### config.mk
export PLATFORM = asap7
export DESIGN_NAME = uart_tx_buffered
export DESIGN_NICKNAME = d
export VERILOG_FILES = /design/src/rtl/uart_tx_buffered.sv
export SDC_FILE = /design/constraint.sdc
export NUM_CORES = 1
export LEC_CHECK = 0
export BUFFER_PORTS_ARGS = -buffer_cell BUFx2_ASAP7_75t_R
export CORE_ASPECT_RATIO = 0.9
export CORE_MARGIN = 2
export CORE_UTILIZATION = 57
export CORNER = TC
export CTS_BUF_LIST = BUFx2_ASAP7_75t_R
export DETAILED_ROUTE_END_ITERATION = 6
export PLACE_DENSITY = 0.87
export SYNTH_ARGS = -nofsm -noshare
export SYNTH_HDL_FRONTEND = slang
export SYNTH_SLANG_ARGS = --single-unit
export TNS_END_PERCENT = 5
### constraint.sdc
# times in ps, capacitances in fF
create_clock -name CLK -period 480 [get_ports CLK]
set_clock_uncertainty 20 [all_clocks]
set_input_delay 48 -clock CLK [delete_from_list [all_inputs] [get_ports CLK]]
set_output_delay 48 -clock CLK [all_outputs]
set_load 2 [all_outputs]
### src/rtl/uart_tx_buffered.sv
// uart_tx_buffered: buffered UART transmitter.
// A synchronous write FIFO feeds a frame FSM (IDLE/START/DATA/PARITY/STOP)
// with an internal baud divider. Frames are sent back-to-back while the FIFO
// holds data.
// Optional feature macro: UART_TX_STOP2_EN adds the STOP2 port, which selects
// two stop bits. Without it, frames always use one stop bit.
module uart_tx_buffered #(
    parameter int DATA_WIDTH = 8,
    parameter int FIFO_DEPTH = 8,
    parameter int DIV_WIDTH  = 16
) (
    input  logic                          CLK,
    input  logic                          RST,
    input  logic [DATA_WIDTH-1:0]         WR_DATA,
    input  logic                          WR_EN,
    output logic                          FULL,
    output logic                          EMPTY,
    output logic [$clog2(FIFO_DEPTH):0]   LEVEL,
    output logic                          OVF,
    input  logic                          PAR_EN,
    input  logic                          PAR_TYP,
    input  logic [DIV_WIDTH-1:0]          BAUD_DIV,
`ifdef UART_TX_STOP2_EN
    input  logic                          STOP2,
`endif
    output logic                          TX_OUT,
    output logic                          BUSY
);

    localparam int AW = $clog2(FIFO_DEPTH);
    localparam logic [AW:0] FULL_COUNT = (AW+1)'(FIFO_DEPTH);
    localparam logic [3:0]  LAST_BIT   = 4'(DATA_WIDTH-1);

    localparam logic [2:0] ST_IDLE   = 3'd0;
    localparam logic [2:0] ST_START  = 3'd1;
    localparam logic [2:0] ST_DATA   = 3'd2;
    localparam logic [2:0] ST_PARITY = 3'd3;
    localparam logic [2:0] ST_STOP   = 3'd4;

    // FIFO storage and bookkeeping
    logic [DATA_WIDTH-1:0] mem [FIFO_DEPTH];
    logic [AW-1:0]         wr_ptr;
    logic [AW-1:0]         rd_ptr;
    logic [AW:0]           count;
    logic                  ovf;
    logic                  full;
    logic                  empty;
    logic                  push;
    logic                  pop;

    // Frame FSM state and per-frame latched configuration
    logic [2:0]            state;
    logic [DIV_WIDTH-1:0]  baud_cnt;
    logic [DIV_WIDTH-1:0]  div_lat;
    logic [3:0]            bit_cnt;
    logic [DATA_WIDTH-1:0] shift_reg;
    logic                  par_en_lat;
    logic                  par_bit_lat;
    logic                  stop2_lat;
    logic                  stop_second;
    logic                  tx_out;
    logic                  stop2_cfg;
    logic                  baud_done;
    logic                  stop_last;

`ifdef UART_TX_STOP2_EN
    assign stop2_cfg = STOP2;
`else
    assign stop2_cfg = 1'b0;
`endif

    assign full      = (count == FULL_COUNT);
    assign empty     = (count == '0);
    assign push      = WR_EN && !full;
    assign baud_done = (baud_cnt == div_lat);
    assign stop_last = !stop2_lat || stop_second;

    // Pop from IDLE as soon as data is present, or on the final STOP clock so the next start bit follows with no gap
    always_comb begin
        pop = 1'b0;
        if (!empty) begin
            if (state == ST_IDLE) begin
                pop = 1'b1;
            end else if (state == ST_STOP && baud_done && stop_last) begin
                pop = 1'b1;
            end
        end
    end

    // FIFO storage write; contents are deliberately left untouched by reset
    always_ff @(posedge CLK) begin
        if (push) begin
            mem[wr_ptr] <= WR_DATA;
        end
    end

    // FIFO pointers, occupancy and the sticky overflow flag
    always_ff @(posedge CLK) begin
        if (RST) begin
            wr_ptr <= '0;
            rd_ptr <= '0;
            count  <= '0;
            ovf    <= 1'b0;
        end else begin
            if (push) begin
                wr_ptr <= wr_ptr + AW'(1);
            end
            if (pop) begin
                rd_ptr <= rd_ptr + AW'(1);
            end
            case ({push, pop})
                2'b10:   count <= count + (AW+1)'(1);
                2'b01:   count <= count - (AW+1)'(1);
                default: count <= count;
            endcase
            if (WR_EN && full) begin
                ovf <= 1'b1;
            end
        end
    end

    // Frame FSM: loads a word on pop, then walks start, data, parity and stop bits at the baud rate
    always_ff @(posedge CLK) begin
        if (RST) begin
            state       <= ST_IDLE;
            baud_cnt    <= '0;
            div_lat     <= '0;
            bit_cnt     <= '0;
            shift_reg   <= '0;
            par_en_lat  <= 1'b0;
            par_bit_lat <= 1'b0;
            stop2_lat   <= 1'b0;
            stop_second <= 1'b0;
            tx_out      <= 1'b1;
        end else if (pop) begin
            shift_reg   <= mem[rd_ptr];
            par_bit_lat <= (^mem[rd_ptr]) ^ PAR_TYP;
            par_en_lat  <= PAR_EN;
            stop2_lat   <= stop2_cfg;
            div_lat     <= BAUD_DIV;
            state       <= ST_START;
            baud_cnt    <= '0;
            bit_cnt     <= '0;
            stop_second <= 1'b0;
            tx_out      <= 1'b0;
        end else begin
            case (state)
                ST_IDLE: begin
                    baud_cnt <= '0;
                    tx_out   <= 1'b1;
                end
                ST_START: begin
                    if (baud_done) begin
                        state    <= ST_DATA;
                        baud_cnt <= '0;
                        bit_cnt  <= '0;
                        tx_out   <= shift_reg[0];
                    end else begin
                        baud_cnt <= baud_cnt + DIV_WIDTH'(1);
                    end
                end
                ST_DATA: begin
                    if (baud_done) begin
                        baud_cnt <= '0;
                        if (bit_cnt == LAST_BIT) begin
                            if (par_en_lat) begin
                                state  <= ST_PARITY;
                                tx_out <= par_bit_lat;
                            end else begin
                                state       <= ST_STOP;
                                stop_second <= 1'b0;
                                tx_out      <= 1'b1;
                            end
                        end else begin
                            bit_cnt   <= bit_cnt + 4'd1;
                            shift_reg <= shift_reg >> 1;
                            tx_out    <= shift_reg[1];
                        end
                    end else begin
                        baud_cnt <= baud_cnt + DIV_WIDTH'(1);
                    end
                end
                ST_PARITY: begin
                    if (baud_done) begin
                        state       <= ST_STOP;
                        baud_cnt    <= '0;
                        stop_second <= 1'b0;
                        tx_out      <= 1'b1;
                    end else begin
                        baud_cnt <= baud_cnt + DIV_WIDTH'(1);
                    end
                end
                ST_STOP: begin
                    if (baud_done) begin
                        baud_cnt <= '0;
                        if (stop_last) begin
                            state <= ST_IDLE;
                        end else begin
                            stop_second <= 1'b1;
                        end
                        tx_out <= 1'b1;
                    end else begin
                        baud_cnt <= baud_cnt + DIV_WIDTH'(1);
                    end
                end
                default: begin
                    state    <= ST_IDLE;
                    baud_cnt <= '0;
                    tx_out   <= 1'b1;
                end
            endcase
        end
    end

    assign FULL   = full;
    assign EMPTY  = empty;
    assign LEVEL  = count;
    assign OVF    = ovf;
    assign TX_OUT = tx_out;
    assign BUSY   = (state != ST_IDLE) || !empty;

endmodule

==> results of run 1 <==
## layer usage
| layer | track usage | vias to the layer above | share of wire |
|---|---|---|---|
| M2 | 0.1600 | 3380 | 0.37 |
| M1 | - | 2499 | - |
| M5 | 0.02084 | 0 | 0.025 |
| M4 | 0.02136 | 45 | 0.087 |
| M6 | 0 | 0 | 0 |
| M3 | 0.1610 | 368 | 0.52 |
| M7 | 0 | - | 0 |
## area by class of cell
cell class              instances  area, um2  area share
clock inverters                12     0.8456    0.008431
repair buffers                118      8.821     0.08795
flip-flops and latches        128      37.34      0.3723
multi-input cells             462      47.05      0.4691
clock buffers                  20      1.458     0.01454
well taps                      86      2.508     0.02500
inverters                      52      2.274     0.02268
## cell families after synthesis
group / count (synthesis) / synth area share
buffers and inverters: 93 / 0.05902
AO/OA/AOI/OAI: 178 / 0.2153
AND/OR/NAND/NOR: 254 / 0.2556
adder cells (fa/ha/maj): 2 / 0.003740
flip-flops: 128 / 0.4163
XOR/XNOR: 28 / 0.05008
## layout by cell type (no fill, tap or decap), drive strengths merged, types with 6 or more instances in the layout
cell / count
XNOR2: 22
BUF: 138
AND3: 25
OR3: 29
NAND2: 73
XOR2: 6
INV: 64
OR2: 13
AND2: 27
AO21: 70
OA21: 22
AOI21: 6
DFFHQN: 128
OA211: 54
NOR2: 67
OAI21: 13
AND4: 9
## critical path: cells and delay by family, from the launching register on
family,cells,cell delay (ps)
DFF,1,76
xor gates and xnor gates,1,35
and+or+nand+nor,7,312
## per-stage QoR
step | hold slack, ps | cell area (um2) | cells
3_3_place_gp | 39.30 | 92.89 | 776
5_1_grt | 0.8290 | 100.3 | 878
4_1_cts | 1.008 | 99.06 | 861
3_5_place_dp | 41.68 | 92.89 | 776
6_report | 6.669 | 100.3 | 878
2_1_floorplan | 36.20 | 89.67 | 683
## report_power, final
| group | leakage (uW) | total, uW | switching, uW | internal (uW) |
|---|---|---|---|---|
| sequential | 0.0287 | 588 | 84.5 | 504 |
| combinational | 0.0526 | 686 | 319 | 366 |
| clock | 0.00223 | 167 | 117 | 50.2 |
## worst max path at each step
stage	slack (ps)	endpoint	start
floorplan	12	LEVEL[2]	baud_cnt[9]
global placement	51	baud_cnt[15]	baud_cnt[1]
detailed placement	40	baud_cnt[15]	baud_cnt[1]
CTS	37	baud_cnt[15]	baud_cnt[1]
global route	16	baud_cnt[15]	baud_cnt[1]
finish	22	baud_cnt[15]	baud_cnt[1]
==> results.yml, run 1 <==
critical_path:
  cp_slowest_cell: "DFFHQNx1"
  start_kind: "register"
  r2r-start: "baud_cnt[1]"
  critPathKind: "reg -> reg"
  rr_endpoint: "baud_cnt[15]"
  crit_chain: "OR5x1 -> OR3x1 -> OR3x1 -> OR4x1 -> OR3x1 -> OR2x2 -> XOR2x2 -> AND2x4"
  crit_top_cell: "OR3x1"
  cp.arrival_ps: 508
  r2r_slack_ps: 22
  end_kind: "register"
  slowest_delay_ps: 76
  path_max_fanout: 6
  crit_required_ps: 530
  reg2reg_depth: 8
detailed_routing:
  firstDrtPassIters: 3
  wl_m3_um: 881
  m4_length_um: 148
  wl_m2_um: 634
  drc: 0
  via_per_inst: 7.166
  drtAntennaViolNets: 0
  drt_wl_total_mm: 1.705
  drt-wirelength-per-cell_um: 1.942
  drt_iter0_drc: 145
  vias: 6292
min_path:
  min_path_cells: 4
  holdPathEnd: "mem[3][2]"
  min_from: "WR_DATA[2]"
  min-delay-path-class: "in -> reg"
floorplan:
  core_area_um2: 152.3
  fp.dieW_um: 17.22
  pin_count: 38
  die_h_um: 15.90
  num_rows: 43
  start_util: 0.5886
  dieArea_um2: 273.8
placed_design:
  pre_cts_slack_ps: 40.41
  gp_congestion: 0.5567
  dpl.hpwl_mm: 1.128
  port_buffers: 37
yosys:
  synthCells: 683
  yosys_warnings: 1
  synth_top_area_cell: "DFFHQNx1"
  yosysMostFrequentCell: "DFFHQNx1"
  syn-num-nets: 713
  synth_common_cells: "DFFHQNx1 (128), NAND2x1 (73), AO21x1 (70), NOR2x1 (67), OA211x2 (54)"
  ys_seq_elements: 128
  synth_area_per_cell_um2: 0.1313
  async_flop_share: 0
  synth_top_area_frac: 0.4163
  ys_types: 31
  ys_seq_area_frac: 0.4163
  yosys-top-cells-area: "DFFHQNx1 (42%), NAND2x1 (7.1%), OA211x2 (7.0%), AO21x1 (6.8%), NOR2x1 (6.5%)"
  syn_area_um2: 89.67
  synth_top_flop_cell: "DFFHQNx1"
clock_tree:
  cts_tree: "built"
  clkTransAtPathRegs_ps: 36
  clk_latency_ps: 83
  htree_levels: 4
  cts_resized: 0
  numCtsBuffers: 17
  ctsLongestPathBuffers: 2
  hold_buffers: 53
  cts_setup_buffers: 0
  cts_root_buf: "BUFx2"
  cts.sinks: 128
timing:
  fmax_mhz: 2184
  rsz0062_at_grt: "no"
  min_period_ps: 457.8
  fin_crit_sh: 0.9538
  setup_slack_ps: 22.19
  finalSetupTns_ps: 0
  final_max_slew_viol_count: 0
  hold_viol: 0
  setup_viol: 0
  slew_headroom: 0.4834
  worstMarginPinSlew_ps: 165.3
cells_and_area:
  finish.utilization: 0.6583
  area_delta_synth_final_pct: 11.85
  drive_gt1_frac: 0.3838
  largestRegisters: "mem (64), baud_cnt (16), div_lat (16)"
  antenna_cells: 0
  largest_register: "mem"
  largest_reg_flops: 64
  fillers: 698
  fin_nets: 809
global_routing:
  overflow: 0
  grt_pass1_vias: 5867
  grt_max_degree: 29
  grt_use_total: 0.07523
  grt_pass1_wl_mm: 2.722
outcome:
  status: "completed"
power:
  p_leak_uw: 0.08346
  p_per_area_nw_per_um2: 14370
  peakVddDrop_uv: 4479
  power.total_uw: 1441
job:
  maxCapViolCount: 0
(Power assumes the default switching activity.)
==> run 2: changes to the inputs <==
- RECOVER_POWER: not set -> 100
- TNS_END_PERCENT: 5 -> not set
==> run 2 against run 1 <==
  * Register-to-register slack barely moved
  * Largest cell class unchanged
  * Sequential power about the same
  * Non-clock buffer count did not move
  * Design area barely moved
  * First-iteration DRC count grew 6.9%
  * Count of clock-buffer cells in the layout is the same
  * Routed wire length did not move
  * Critical path depth is the same
==> results.yml, run 2 (synthesized netlist as in run 1, its figures left out) <==
timing:
  worstMarginPinSlew_ps: 165.3
  fmax_mhz: 2185
  final_max_slew_viol_count: 0
  hold_viol: 0
  min_period_ps: 457.7
  rsz0062_at_grt: "no"
  finalSetupTns_ps: 0
  fin_crit_sh: 0.9536
  setup_viol: 0
  slew_headroom: 0.4834
floorplan:
  pin_count: 38
  die_h_um: 15.90
  num_rows: 43
  fp.dieW_um: 17.22
  dieArea_um2: 273.8
  core_area_um2: 152.3
  start_util: 0.5886
cells_and_area:
  finish.utilization: 0.6580
  antenna_cells: 0
  final_common_cell: "BUFx2"
  largestRegisters: "mem (64), baud_cnt (16), div_lat (16)"
  fin_nets: 809
  area_delta_synth_final_pct: 11.79
  fillers: 701
  largest_reg_flops: 64
  most-common-layout-cells: "BUFx2 (130), DFFHQNx1 (128), NAND2x1 (73)"
  drive_gt1_frac: 0.3826
  largest_register: "mem"
power:
  p_leak_uw: 0.08331
  peakVddDrop_uv: 4360
  combPwrFrac: 0.475
  p_clk_frac: 0.116
  p_sw_frac: 0.3618
  power.total_uw: 1438
  p_switching_uw: 520.3
  p_per_area_nw_per_um2: 14350
  power.internal_uw: 917.8
  power_frac_seq: 0.409
critical_path:
  cp.arrival_ps: 508
  start_kind: "register"
  r2r-start: "baud_cnt[1]"
  cp_slowest_cell: "DFFHQNx1"
  end_kind: "register"
  critPathKind: "reg -> reg"
  crit_chain: "OR5x1 -> OR3x1 -> OR3x1 -> OR4x1 -> OR3x1 -> OR2x2 -> XOR2x2 -> AND2x4"
  cp_num_buf_inv: 0
  r2r_slack_ps: 22
  critical-path-top-delay-family: "simple AND/OR/NAND/NOR gates"
  rr_endpoint: "baud_cnt[15]"
  reg2reg_depth: 8
  slowest_delay_ps: 76
  crit_top_cell: "OR3x1"
  crit_required_ps: 530
  path_max_fanout: 6
global_routing:
  overflow: 0
  grt_pass1_vias: 5867
  grt_max_degree: 29
  grt_pass1_wl_mm: 2.722
  grt_use_total: 0.07523
detailed_routing:
  drc: 0
  via_per_inst: 7.189
  firstDrtPassIters: 4
  drt-wirelength-per-cell_um: 1.942
  drt_iter0_drc: 155
  drtAntennaViolNets: 0
  drt_wl_total_mm: 1.705
  vias: 6312
min_path:
  min-delay-path-class: "in -> reg"
  min_from: "WR_DATA[2]"
  holdPathEnd: "mem[3][2]"
  min_path_cells: 4
clock_tree:
  numCtsBuffers: 17
  cts.sinks: 128
  htree_levels: 4
  cts_root_buf: "BUFx2"
  cts_tree: "built"
  clk_latency_ps: 83
  clkTransAtPathRegs_ps: 36
  ctsLongestPathBuffers: 2
  cts_setup_buffers: 0
placed_design:
  dpl.hpwl_mm: 1.128
  gp_congestion: 0.5567
  port_buffers: 37
outcome:
  status: "completed"
job:
  maxCapViolCount: 0
[run 2: what timing repair did]
item,4_1_cts,5_1_grt
hold endpoints to repair,90,30
gates resized for setup,0,0
endpoints found under the setup margin,0,0
hold buffers,53,17
[run 2: power groups by stage]
stage / Clock (uW) / Sequential [uW] / Combinational (uW)
floorplan: 0 / 589 / 606
global placement: 0 / 601 / 658
detailed placement: 0 / 603 / 669
CTS: 168 / 588 / 679
global route: 179 / 595 / 716
finish: 167 / 588 / 683
[run 2: layout make-up]
| type | instances | area [um2] | share of cell area |
|---|---|---|---|
| multi-input combinational | 462 | 47.05 | 0.4694 |
| clock inverter | 12 | 0.8456 | 0.008436 |
| sequential | 128 | 37.32 | 0.3724 |
| inverter | 52 | 2.274 | 0.02269 |
| timing repair buffer | 118 | 8.777 | 0.08756 |
| tap | 86 | 2.508 | 0.02502 |
| clock buffer | 20 | 1.458 | 0.01455 |
[run 2: per-stage QoR]
step / instances / area [um2] / setup slack (ps) / hold slack (ps)
floorplan: 683 / 89.67 / 11.51 / 36.20
global placement: 776 / 92.89 / 50.94 / 39.30
detailed placement: 776 / 92.89 / 40.41 / 41.68
CTS: 861 / 99.06 / 37.39 / 1.008
global route: 878 / 100.2 / 16.19 / 0.8290
finish: 878 / 100.2 / 22.29 / 6.559
[run 2: worst max path at each step]
stage | startpoint | endpoint | slack [ps] | cells past startpoint
after floorplan | baud_cnt[9] | LEVEL[2] | 12 | 13
after global placement | baud_cnt[1] | baud_cnt[15] | 51 | 8
after detailed placement | baud_cnt[1] | baud_cnt[15] | 40 | 8
after CTS | baud_cnt[1] | baud_cnt[15] | 37 | 8
after global routing | baud_cnt[1] | baud_cnt[15] | 16 | 8
final | baud_cnt[1] | baud_cnt[15] | 22 | 8
[run 2: worst reg2reg max path: stages (launching register included)]
cell,delay [ps]
DFFHQNx1,76
OR5x1,64
OR3x1,45
OR3x1,53
OR4x1,59
OR3x1,45
OR2x2,31
XOR2x2,35
AND2x4,18
[run 2: routing by layer]
| layer | routed length [um] | GRT usage |
|---|---|---|
| M2 | 632 | 0.1600 |
| M3 | 880 | 0.1610 |
| M4 | 148 | 0.02136 |
| M5 | 42 | 0.02084 |
| M6 | 0 | 0 |
| M7 | 0 | 0 |
==> run 3: changes to the inputs <==
- BUFFER_PORTS_ARGS: -buffer_cell BUFx2_ASAP7_75t_R -> not set
- CORE_UTILIZATION: 57 -> 59
- DONT_BUFFER_PORTS: not set -> 1
==> run 3 against run 2 <==
  * Worst hold slack gained 0.27 ps
  * Power increased by 3.3%
  * Routed wire length grew 6.9%
  * Fmax rose by 1.6%
  * Combinational power grew 5.0%
  * Register-to-register slack improved by 7 ps
  * Critical path depth unchanged
  * Flip-flop and latch count did not move
  * Die area fell by 2.6%
  * Count of clock-buffer cells in the layout decreased by 1
  * Critical endpoint unchanged
  * Largest power group unchanged
==> results.yml, run 3 (synthesized netlist as in run 1, its figures left out) <==
outcome:
  status: "completed"
cells_and_area:
  antenna_cells: 0
  finish.utilization: 0.6865
  largestRegisters: "mem (64), baud_cnt (16), div_lat (16)"
  fin_nets: 810
  fillers: 612
  most-common-layout-cells: "BUFx2 (131), DFFHQNx1 (128), NAND2x1 (73)"
  final_common_cell: "BUFx2"
  largest_reg_flops: 64
  largest_register: "mem"
  area_delta_synth_final_pct: 12.05
  drive_gt1_frac: 0.3834
floorplan:
  pin_count: 38
  start_util: 0.6127
  core_area_um2: 146.4
  fp.dieW_um: 16.99
  num_rows: 42
  die_h_um: 15.70
  dieArea_um2: 266.7
placed_design:
  port_buffers: 0
  gp_congestion: 0.5374
  dpl.hpwl_mm: 1.075
timing:
  setup_viol: 0
  finalSetupTns_ps: 0
  hold_viol: 0
  worstMarginPinSlew_ps: 241.4
  final_max_slew_viol_count: 0
  fin_crit_sh: 0.9388
  fmax_mhz: 2219
  rsz0062_at_grt: "no"
  slew_headroom: 0.2456
  min_period_ps: 450.6
clock_tree:
  clk_latency_ps: 84
  cts.sinks: 128
  cts_tree: "built"
  clkTransAtPathRegs_ps: 38
  cts_setup_buffers: 0
  cts_resized: 0
  cts_root_buf: "BUFx2"
  numCtsBuffers: 17
  htree_levels: 4
  ctsLongestPathBuffers: 2
  hold_buffers: 101
global_routing:
  grt_use_total: 0.08186
  grt_max_degree: 36
  overflow: 0
  grt_pass1_wl_mm: 2.843
  grt_pass1_vias: 5881
critical_path:
  critPathKind: "reg -> reg"
  start_kind: "register"
  cp.arrival_ps: 500
  crit_required_ps: 530
  path_max_fanout: 6
  end_kind: "register"
  r2r_slack_ps: 29
detailed_routing:
  via_per_inst: 7.366
  drc: 0
  drt_iter0_drc: 191
  vias: 6460
  drt_wl_total_mm: 1.822
  drt-wirelength-per-cell_um: 2.078
  firstDrtPassIters: 4
  drtAntennaViolNets: 0
power:
  peakVddDrop_uv: 4986
  p_leak_uw: 0.08396
  p_per_area_nw_per_um2: 14790
min_path:
  min-delay-path-class: "in -> reg"
job:
  maxCapViolCount: 0
-- run 3: cell types whose count changed in the layout (fill, tap and decap cells not counted) --
cell,before,now
BUFx2,130,131
INVx5,0,3
INVx2,5,3
BUFx3,7,5
INVx4,3,1
BUFx6f,1,2
INVx6,0,2
-- run 3: per-layer routing --
metal	global-route usage	share of wire	vias to the layer above	wire length (um)
M1	-	-	2501	-
M5	0.02510	0.033	0	61
M6	0	0	0	0
M7	0	0	-	0
M3	0.1704	0.51	435	929
M2	0.1747	0.35	3456	642
M4	0.02611	0.10	68	188
-- run 3: final timing paths --
kind / startpoint / to / cells after the start
worst min register to register: bit_cnt[3] / bit_cnt[3] / 2
worst max register to register: baud_cnt[1] / baud_cnt[15] / 8
worst max-delay path: baud_cnt[1] / baud_cnt[15] / 8
worst min-delay path: BAUD_DIV[8] / div_lat[8] / 4
-- run 3: worst max-delay path: stages, from the launching register on --
cell	delay (ps)
DFFHQNx1	75
OR5x1	64
OR3x1	45
OR3x1	51
OR4x1	56
OR3x1	42
OR2x2	30
XOR2x2	35
AND2x4	18
-- run 3: cell type report --
type,instances,area [um2],share of cell area
Multi-Input combinational cell,462,47.05,0.4683
Sequential cell,128,37.32,0.3715
Timing Repair Buffer,119,8.894,0.08852
Tap cell,84,2.449,0.02438
Inverter,52,2.274,0.02264
Clock buffer,19,1.385,0.01379
Clock inverter,13,1.094,0.01088
-- run 3: per-stage QoR --
stage	setup WS [ps]	cells	hold slack, ps	total power (uW)	area, um2
after detailed placement	41.82	734	28.98	1250	89.93
after global routing	23.11	877	-0.5386	1531	100.5
final	29.35	877	6.833	1486	100.5
after global placement	50.81	734	28.26	1240	89.93
after floorplan	11.51	683	36.20	1195	89.67
after CTS	36.83	867	0.3100	1462	99.77
-- run 3: power breakdown --
part	total (uW)	leakage, uW	internal [uW]	switching [uW]
Clock	180	0.00255	52.2	128
Combinational	717	0.0528	380	337
Sequential	589	0.0286	503	85.7
